===== config.mk =====
export PLATFORM = asap7
export DESIGN_NAME = neopix_tx
export DESIGN_NICKNAME = d
export VERILOG_FILES = /design/src/rtl/neopix_tx.sv
export SDC_FILE = /design/constraint.sdc
export NUM_CORES = 1
export LEC_CHECK = 0
export ABC_AREA = 1
export BUFFER_PORTS_ARGS = -buffer_cell BUFx2_ASAP7_75t_R
export CORE_UTILIZATION = 40
export CORNER = BC
export DETAILED_ROUTE_END_ITERATION = 16
export PLACE_DENSITY = 0.65
export SLEW_MARGIN = 10
export SYNTH_ARGS = -nofsm -noshare
export SYNTH_HDL_FRONTEND = slang
export SYNTH_SLANG_ARGS = --single-unit

===== constraint.sdc =====
# times in ps, capacitances in fF
create_clock -name clk_i -period 820 [get_ports clk_i]
set_input_delay 164 -clock clk_i [delete_from_list [all_inputs] [get_ports clk_i]]
set_output_delay 164 -clock clk_i [all_outputs]
set_load 2 [all_outputs]

===== src/rtl/neopix_tx.sv =====
// WS2812 serializer: byte FIFO feeding an MSB-first pulse-width bit encoder,
// followed by a low latch interval once the FIFO runs dry after a frame.
module neopix_tx #(
  parameter int TBIT       = 63,
  parameter int T0H        = 20,
  parameter int T1H        = 40,
  parameter int TRESET     = 3000,
  parameter int FIFO_DEPTH = 16
) (
  input  logic                          clk_i,
  input  logic                          reset_n_i,
  input  logic [7:0]                    data_i,
  input  logic                          valid_i,
  output logic                          dout_o,
  output logic                          busy_o,
  output logic                          frame_done_o,
  output logic                          overflow_o,
  output logic [$clog2(FIFO_DEPTH):0]   level_o
);

  localparam int AW = $clog2(FIFO_DEPTH);
  localparam int CW = $clog2(TBIT);
  localparam int LW = (TRESET > 1) ? $clog2(TRESET) : 1;

  localparam logic [CW-1:0] CYC_LAST = CW'(TBIT - 1);
  localparam logic [CW-1:0] T0H_C    = CW'(T0H);
  localparam logic [CW-1:0] T1H_C    = CW'(T1H);
  localparam logic [LW-1:0] LAT_LAST = LW'(TRESET - 1);
  localparam logic [AW:0]   LVL_FULL = (AW + 1)'(FIFO_DEPTH);

  generate
    if (!(T0H >= 1 && T0H < T1H && T1H < TBIT && TBIT >= 4 && FIFO_DEPTH >= 2 &&
          (FIFO_DEPTH & (FIFO_DEPTH - 1)) == 0)) begin : g_bad_params
      $error("neopix_tx: illegal parameter set");
    end
  endgenerate

  typedef enum logic [1:0] {
    IDLE  = 2'd0,
    SEND  = 2'd1,
    LATCH = 2'd2
  } state_t;

  state_t          state_reg, state_next;
  logic [7:0]      mem [FIFO_DEPTH];
  logic [AW-1:0]   wr_ptr_reg, rd_ptr_reg;
  logic [AW:0]     level_reg;
  logic            ovf_reg;
  logic [7:0]      shift_reg, shift_next;
  logic [2:0]      bitcnt_reg, bitcnt_next;
  logic [CW-1:0]   cyc_reg, cyc_next;
  logic [LW-1:0]   lat_reg, lat_next;
  logic            dout_reg, dout_next;
  logic            done_reg, done_next;
  logic            pop, push, empty, full;
  logic [7:0]      head;
  logic [CW-1:0]   high_len;

  assign empty = (level_reg == '0);
  assign full  = (level_reg == LVL_FULL);
  // A pop in the same cycle frees a slot, so a full FIFO still accepts.
  assign push  = valid_i && (!full || pop);
  assign head  = mem[rd_ptr_reg];

  always_ff @(posedge clk_i) begin
    if (push) begin
      mem[wr_ptr_reg] <= data_i;
    end
  end

  always_ff @(posedge clk_i or negedge reset_n_i) begin
    if (!reset_n_i) begin
      wr_ptr_reg <= '0;
      rd_ptr_reg <= '0;
      level_reg  <= '0;
      ovf_reg    <= 1'b0;
    end else begin
      if (push) begin
        wr_ptr_reg <= wr_ptr_reg + AW'(1);
      end
      if (pop) begin
        rd_ptr_reg <= rd_ptr_reg + AW'(1);
      end
      case ({push, pop})
        2'b10:   level_reg <= level_reg + (AW + 1)'(1);
        2'b01:   level_reg <= level_reg - (AW + 1)'(1);
        default: level_reg <= level_reg;
      endcase
      if (valid_i && full && !pop) begin
        ovf_reg <= 1'b1;
      end
    end
  end

  always_comb begin
    state_next  = state_reg;
    shift_next  = shift_reg;
    bitcnt_next = bitcnt_reg;
    cyc_next    = cyc_reg;
    lat_next    = lat_reg;
    done_next   = 1'b0;
    pop         = 1'b0;
    case (state_reg)
      IDLE: begin
        if (!empty) begin
          pop         = 1'b1;
          shift_next  = head;
          bitcnt_next = '0;
          cyc_next    = '0;
          state_next  = SEND;
        end
      end
      SEND: begin
        if (cyc_reg == CYC_LAST) begin
          cyc_next = '0;
          if (bitcnt_reg != 3'd7) begin
            shift_next  = {shift_reg[6:0], 1'b0};
            bitcnt_next = bitcnt_reg + 3'd1;
          end else if (!empty) begin
            // Next byte starts on the very next edge: no inter-byte gap.
            pop         = 1'b1;
            shift_next  = head;
            bitcnt_next = '0;
          end else begin
            lat_next   = '0;
            state_next = LATCH;
          end
        end else begin
          cyc_next = cyc_reg + CW'(1);
        end
      end
      LATCH: begin
        if (lat_reg == LAT_LAST) begin
          done_next  = 1'b1;
          state_next = IDLE;
        end else begin
          lat_next = lat_reg + LW'(1);
        end
      end
      default: begin
        state_next = IDLE;
      end
    endcase
    // Line level is derived from the post-edge bit position so dout is registered.
    high_len  = shift_next[7] ? T1H_C : T0H_C;
    dout_next = (state_next == SEND) && (cyc_next < high_len);
  end

  always_ff @(posedge clk_i or negedge reset_n_i) begin
    if (!reset_n_i) begin
      state_reg  <= IDLE;
      shift_reg  <= '0;
      bitcnt_reg <= '0;
      cyc_reg    <= '0;
      lat_reg    <= '0;
      dout_reg   <= 1'b0;
      done_reg   <= 1'b0;
    end else begin
      state_reg  <= state_next;
      shift_reg  <= shift_next;
      bitcnt_reg <= bitcnt_next;
      cyc_reg    <= cyc_next;
      lat_reg    <= lat_next;
      dout_reg   <= dout_next;
      done_reg   <= done_next;
    end
  end

  assign dout_o       = dout_reg;
  assign frame_done_o = done_reg;
  assign overflow_o   = ovf_reg;
  assign level_o      = level_reg;
  assign busy_o       = (state_reg != IDLE) || !empty;

endmodule


==> impl_metrics.py, run 1 <==
metrics = {
    "status": {
        "status": "completed",
    },
    "finish": {
        "diodes": 0,
        "largest_reg_flops": 128,
        "fin_cells": 1248,
        "layout-drive-gt1-share_pct": 13.3,
        "area_growth_syn_to_layout_pct": 6.66,
        "fill_cells": 1669,
        "finalNetCount": 1112,
    },
    "routing": {
        "first_pass_iters": 3,
        "drc": 0,
        "dr.first_iter.drc_count": 141,
        "routed_wl_mm": 2.64,
        "ant_nets": 0,
        "drt-vias-per-instance": 7.06,
        "routedWlPerCell_um": 2.11,
        "vias": 8809,
    },
    "floorplan": {
        "rows": 68,
        "core_um2": 339,
        "ios": 20,
        "die-area_um2": 422,
        "die_w_um": 20.5,
        "fp.dieH_um": 20.5,
        "start_util_pct": 40.6,
    },
    "clock_tree": {
        "cts_resized": 0,
        "clockBufferDepth": 2,
        "cts_tree": "built",
        "cts_root_buffer": "BUFx4",
        "clk_pin_slew_ps": 14,
        "cts_buffers": 17,
        "holdBufCountCts": 0,
        "clock_latency_ps": 65,
        "clock-sinks": 175,
        "cts_setup_buffers": 0,
        "h-tree-depth": 4,
    },
    "logic_synthesis": {
        "synth_top_area_share_pct": 27.1,
        "netlist_instances": 1073,
        "synth_comb_area_leader": "compound AO/OA/AOI/OAI gates",
        "yosysWarnings": 1,
        "synthTopCellsByArea": "DFFHQNx1 27%, OAI21x1 20%, DFFASRHQNx1 13%, NAND2x1 6.8%, AO21x1 6.2%",
        "synthArstFlopShare_pct": 26.9,
        "ys_seq_elements": 175,
        "synth_ff_type": "DFFHQNx1",
        "yosysSeqAreaShare_pct": 40.1,
        "synth.most_common_cell": "OAI21x1",
        "syn_area_um2": 138,
        "yosys.area_share.simple_pct": 14.5,
        "synth_cell_types": 38,
        "synth-xor-area-share_pct": 1.87,
        "avgSynthCellArea_um2": 0.128,
        "synthTopCellsByCount": "230 x OAI21x1, 175 x INVx1, 128 x DFFHQNx1",
        "synthAdderAreaFrac_pct": 0.148,
        "synth_top_cell_by_area": "DFFHQNx1",
        "synth_compound_area_share_pct": 34.3,
    },
    "power_and_ir_drop": {
        "total_power_mw": 1.44,
        "switchingPower_uw": 540,
        "p_clk_share_pct": 21.9,
        "seq_power_share_pct": 41.3,
        "power_density_mw_per_mm2": 9800,
        "switching_share_pct": 37.5,
        "p_int_uw": 898,
        "combPwrFrac_pct": 36.8,
        "peakVddDrop_mv": 2.68,
        "leakagePower_nw": 80.8,
    },
    "global_route": {
        "grt_usage_pct": 7.77,
        "grt_pass1_wl_mm": 4.21,
        "gr-total-overflow": 0,
        "grt_max_degree": 62,
        "grt_pass1_vias": 8005,
    },
    "setup_path": {
        "startpoint_type": "flip-flop",
        "path_class": "reg2out",
        "critPathCaptureType": "output port",
        "crit_arrival_ps": 223,
        "path_max_fanout": 9,
        "crit_required_ps": 656,
    },
    "min_path": {
        "min_path_type": "reg2reg",
    },
    "sta": {
        "rsz0062_at_grt": "no",
        "slew_headroom_pct": 22.5,
        "setup_viol": 0,
        "max_freq_ghz": 2.59,
        "hold_viol": 0,
        "clock_skew_ps": 5.10,
        "fin_ws_ps": 433,
        "finalCriticalPeriod_ps": 387,
        "fin_tns_setup_ps": 0,
        "slew_viol_final": 0,
        "max_slew.worst_pin.slew_ps": 248,
        "period_share_pct": 47.2,
    },
    "run": {
        "maxCapViolCount": 0,
    },
    "place": {
        "dp_slack_ps": 432,
        "portBuffers": 19,
        "dp_hpwl_mm": 1.75,
        "dp.cells": 1217,
        "gp_congestion": 0.548,
    },
}
-- power by group through the flow --
stage | Sequential (mW) | Combinational (mW) | Clock (mW)
6_report | 0.593 | 0.530 | 0.315
3_5_place_dp | 0.603 | 0.530 | 0
4_1_cts | 0.594 | 0.530 | 0.318
3_3_place_gp | 0.603 | 0.525 | 0
2_1_floorplan | 0.595 | 0.482 | 0
5_1_grt | 0.600 | 0.558 | 0.326
-- logic make-up (layout without fill, tap and decap cells) --
| logic type | after synthesis | after routing |
|---|---|---|
| AO/OA/AOI/OAI | 430 | 430 |
| XOR/XNOR | 16 | 16 |
| adder cells (fa/ha/maj) | 1 | 1 |
| buffers and inverters | 240 | 233 |
| flip-flops | 175 | 175 |
| other | 1 | 47 |
| AND/OR/NAND/NOR | 210 | 210 |
-- stage by stage --
step / utilization [%] / hold WS (ps) / instance area, um2
floorplan: - / 34.0 / 140
global placement: 41.5 / 34.9 / 141
detailed placement: 41.5 / 35.5 / 141
CTS: 43.3 / 35.7 / 147
global route: 43.3 / 36.9 / 147
finish: 43.3 / 35.6 / 147
-- layout by cell type, fill, tap and decap left out, drive strengths merged --
| cell type | count |
|---|---|
| AND2 | 12 |
| AND3 | 12 |
| AND4 | 1 |
| AO21 | 97 |
| AO22 | 2 |
| AO221 | 2 |
| AO32 | 5 |
| AOI21 | 37 |
| AOI22 | 8 |
| AOI221 | 1 |
| BUF | 45 |
| CKINVDC | 1 |
| DFFASRHQN | 47 |
| DFFHQN | 128 |
| FA | 1 |
| INV | 187 |
| NAND2 | 117 |
| NAND3 | 3 |
| NOR2 | 56 |
| NOR3 | 6 |
| OA21 | 44 |
| OA211 | 2 |
| OA22 | 1 |
| OAI21 | 230 |
| OAI22 | 1 |
| OR2 | 1 |
| OR3 | 1 |
| OR4 | 1 |
| TIEHI | 47 |
| XNOR2 | 1 |
| XOR2 | 15 |
-- worst paths after layout --
| kind | cells past startpoint | from | endpoint | slack (ps) |
|---|---|---|---|---|
| max in group asynchronous | 1 | reset_n_i | cyc_reg[1] | 653 |
| hold / removal | 1 | mem[3][7] | mem[3][7] | 36 |
| setup reg to reg | 9 | rd_ptr_reg[0] | dout_o | 434 |
| setup / recovery | 4 | level_o[3] | busy_o | 433 |
| min in group asynchronous | 1 | reset_n_i | cyc_reg[2] | 125 |
| hold reg to reg | 1 | mem[3][7] | mem[3][7] | 36 |
-- routing by layer --
layer  up-vias  track usage (%)  share of wire, %  wire length (um)
M1        3478                -                 -                 -
M2        4951             19.0                43              1130
M3         355             15.9                50              1330
M4          25             1.39               5.5               144
M5           0             1.48               1.1                30
M6           0                0                 0                 0
M7           -                0                 0                 0
-- layout make-up --
cell class                      count  area [um2]  share of cell area, %
Multi-Input combinational cell    657        69.8                   47.6
Sequential cell                   175        55.1                   37.6
Inverter                          180        8.00                   5.46
Clock buffer                       23        5.06                   3.45
Tap cell                          136        3.97                   2.70
Tie cell                           47        2.06                   1.40
Timing Repair Buffer               22        1.65                   1.12
Clock inverter                      8        1.01                  0.686
-- worst max-delay path: stages, from the launching register on --
cell and delay [ps]:
DFFASRHQNx1 52, AND4x1 30, NAND2x1 30, OR2x2 27
BUFx2 16
No activity file was read; power rests on OpenSTA's default activity.
==> run 2: changes to the inputs <==
- PLACE_DENSITY: 0.65 -> 0.67
- clock period: 820 -> 350 ps (I/O delays scaled with it)
==> run 2 against run 1 <==
Effect of this change: utilization up 0.43 points; total power increased by 140%; cell area grew 0.98%; sequential power increased by 130%; highest routed layer unchanged; clock-buffer cell count increased by 3; first-iteration DRC count is 27% higher; worst setup slack got worse by 400 ps; routed wire length fell by 0.46%; sequential cell count did not move; critical path type is now reg2reg; global-route usage shrank 0.15 points.
==> impl_metrics.py, run 2 (synthesis results as in run 1) <==
metrics = {
    "clock_tree": {
        "clockBufferDepth": 2,
        "cts_resized": 0,
        "cts_buffers": 17,
        "holdBufCountCts": 0,
        "clock-sinks": 175,
        "h-tree-depth": 4,
        "cts_setup_buffers": 0,
        "clk_pin_slew_ps": 15,
        "cts_root_buffer": "BUFx4",
        "clock_latency_ps": 65,
        "cts_tree": "built",
    },
    "finish": {
        "largest_reg_flops": 128,
        "multi_input_area_um2": 69.8,
        "utilization_pct": 43.7,
        "area_growth_syn_to_layout_pct": 7.71,
        "final_common_cell": "OAI21x1",
        "fill_cells": 1639,
        "seq_area_um2": 55.1,
        "finalNetCount": 1122,
        "most-common-layout-cells": "230 x OAI21x1, 174 x INVx1, 128 x DFFHQNx1, 107 x NAND2x1, 97 x AO21x1",
        "layout-drive-gt1-share_pct": 14.2,
        "diodes": 0,
        "fin_cells": 1259,
    },
    "routing": {
        "route.m4.wl_um": 195,
        "routed_wl_mm": 2.62,
        "routedWlPerCell_um": 2.08,
        "drc": 0,
        "vias": 8888,
        "dr.first_iter.drc_count": 179,
        "dr_wl_m3_mm": 1.33,
        "ant_nets": 0,
        "drt-vias-per-instance": 7.06,
        "m2_length_mm": 1.08,
        "first_pass_iters": 4,
    },
    "sta": {
        "setup_viol": 0,
        "max_freq_ghz": 3.18,
        "fin_tns_setup_ps": 0,
        "hold_viol": 0,
        "slew_headroom_pct": 48.4,
        "rsz0062_at_grt": "no",
        "finalCriticalPeriod_ps": 314,
        "slew_viol_final": 0,
        "clock_skew_ps": 5.35,
        "period_share_pct": 89.8,
        "max_slew.worst_pin.slew_ps": 165,
    },
    "power_and_ir_drop": {
        "peakVddDrop_mv": 6.29,
        "total_power_mw": 3.40,
        "leakagePower_nw": 82.9,
        "power_density_mw_per_mm2": 23000,
    },
    "floorplan": {
        "fp.dieH_um": 20.5,
        "rows": 68,
        "die_w_um": 20.5,
        "start_util_pct": 40.6,
        "die-area_um2": 422,
        "ios": 20,
        "core_um2": 339,
    },
    "global_route": {
        "grt_max_degree": 61,
        "gr-total-overflow": 0,
        "grt_pass1_vias": 8063,
        "grt_usage_pct": 7.62,
        "grt_pass1_wl_mm": 4.15,
    },
    "setup_path": {
        "reg2reg_depth": 10,
        "crit_arrival_ps": 363,
        "startpoint_type": "flip-flop",
        "cp_cell_sequence": "INVx4 -> NOR2x2 -> NAND3x2 -> OAI21x1 -> OAI21x1 -> NOR2x2 -> NAND2x2 -> INVx3 -> NAND2x2 -> AND2x2",
        "crit_required_ps": 399,
        "slowest_stage": "DFFASRHQNx1",
        "critPathCaptureType": "flip-flop",
        "path_class": "reg2reg",
        "slowest_delay_ps": 64,
        "path_max_fanout": 10,
    },
    "min_path": {
        "whs_path_depth": 2,
        "min_path_type": "in2reg",
    },
    "place": {
        "dp_hpwl_mm": 1.74,
        "dp.cells": 1227,
        "portBuffers": 19,
        "gp_congestion": 0.546,
    },
    "status": {
        "status": "completed",
    },
    "run": {
        "maxCapViolCount": 0,
    },
}
[run 2: layer usage]
metal  global-route usage, %  vias up  share of wire (%)
M3                      15.8      363                 51
M4                      1.80       23                7.4
M2                      18.3     5003                 41
M5                     0.949        0               0.84
M1                         -     3499                  -
M7                         0        -                  0
M6                         0        0                  0
[run 2: final timing paths]
| kind | from | endpoint | slack, ps |
|---|---|---|---|
| max reg2reg | state_reg[1] | wr_ptr_reg[3] | 36 |
| max in group asynchronous | reset_n_i | level_o[2] | 278 |
| min reg2reg | mem[3][0] | mem[3][0] | 35 |
| max | state_reg[1] | wr_ptr_reg[3] | 36 |
| min | valid_i | overflow_o | 21 |
| min in group asynchronous | reset_n_i | cyc_reg[2] | 35 |
[run 2: through the flow]
step	worst slack, ps	hold WS, ps	area [um2]
after global routing	27.8	18.7	148
after floorplan	77.0	34.0	140
after CTS	37.3	20.6	148
final	35.9	21.1	148
after detailed placement	42.4	35.2	142
after global placement	46.6	34.9	142
[run 2: power breakdown]
part,switching [mW],internal (mW),total [mW]
combinational,0.790,0.461,1.25
sequential,0.161,1.22,1.38
clock,0.310,0.459,0.769
[run 2: cell type report]
cell class                 instances  area share (%)
tie                               47            1.39
clock inverter                     6           0.561
tap                              136            2.68
timing repair buffer              32            1.86
clock buffer                      26            3.76
multi-input combinational        657            47.1
inverter                         180            5.40
sequential                       175            37.2
[run 2: worst max-delay path: cells and delay by family (launching register included)]
family / cells / cell delay (ps)
simple gates: 6 / 135
flops: 1 / 64
compound gates: 2 / 57
buf+inv: 2 / 35
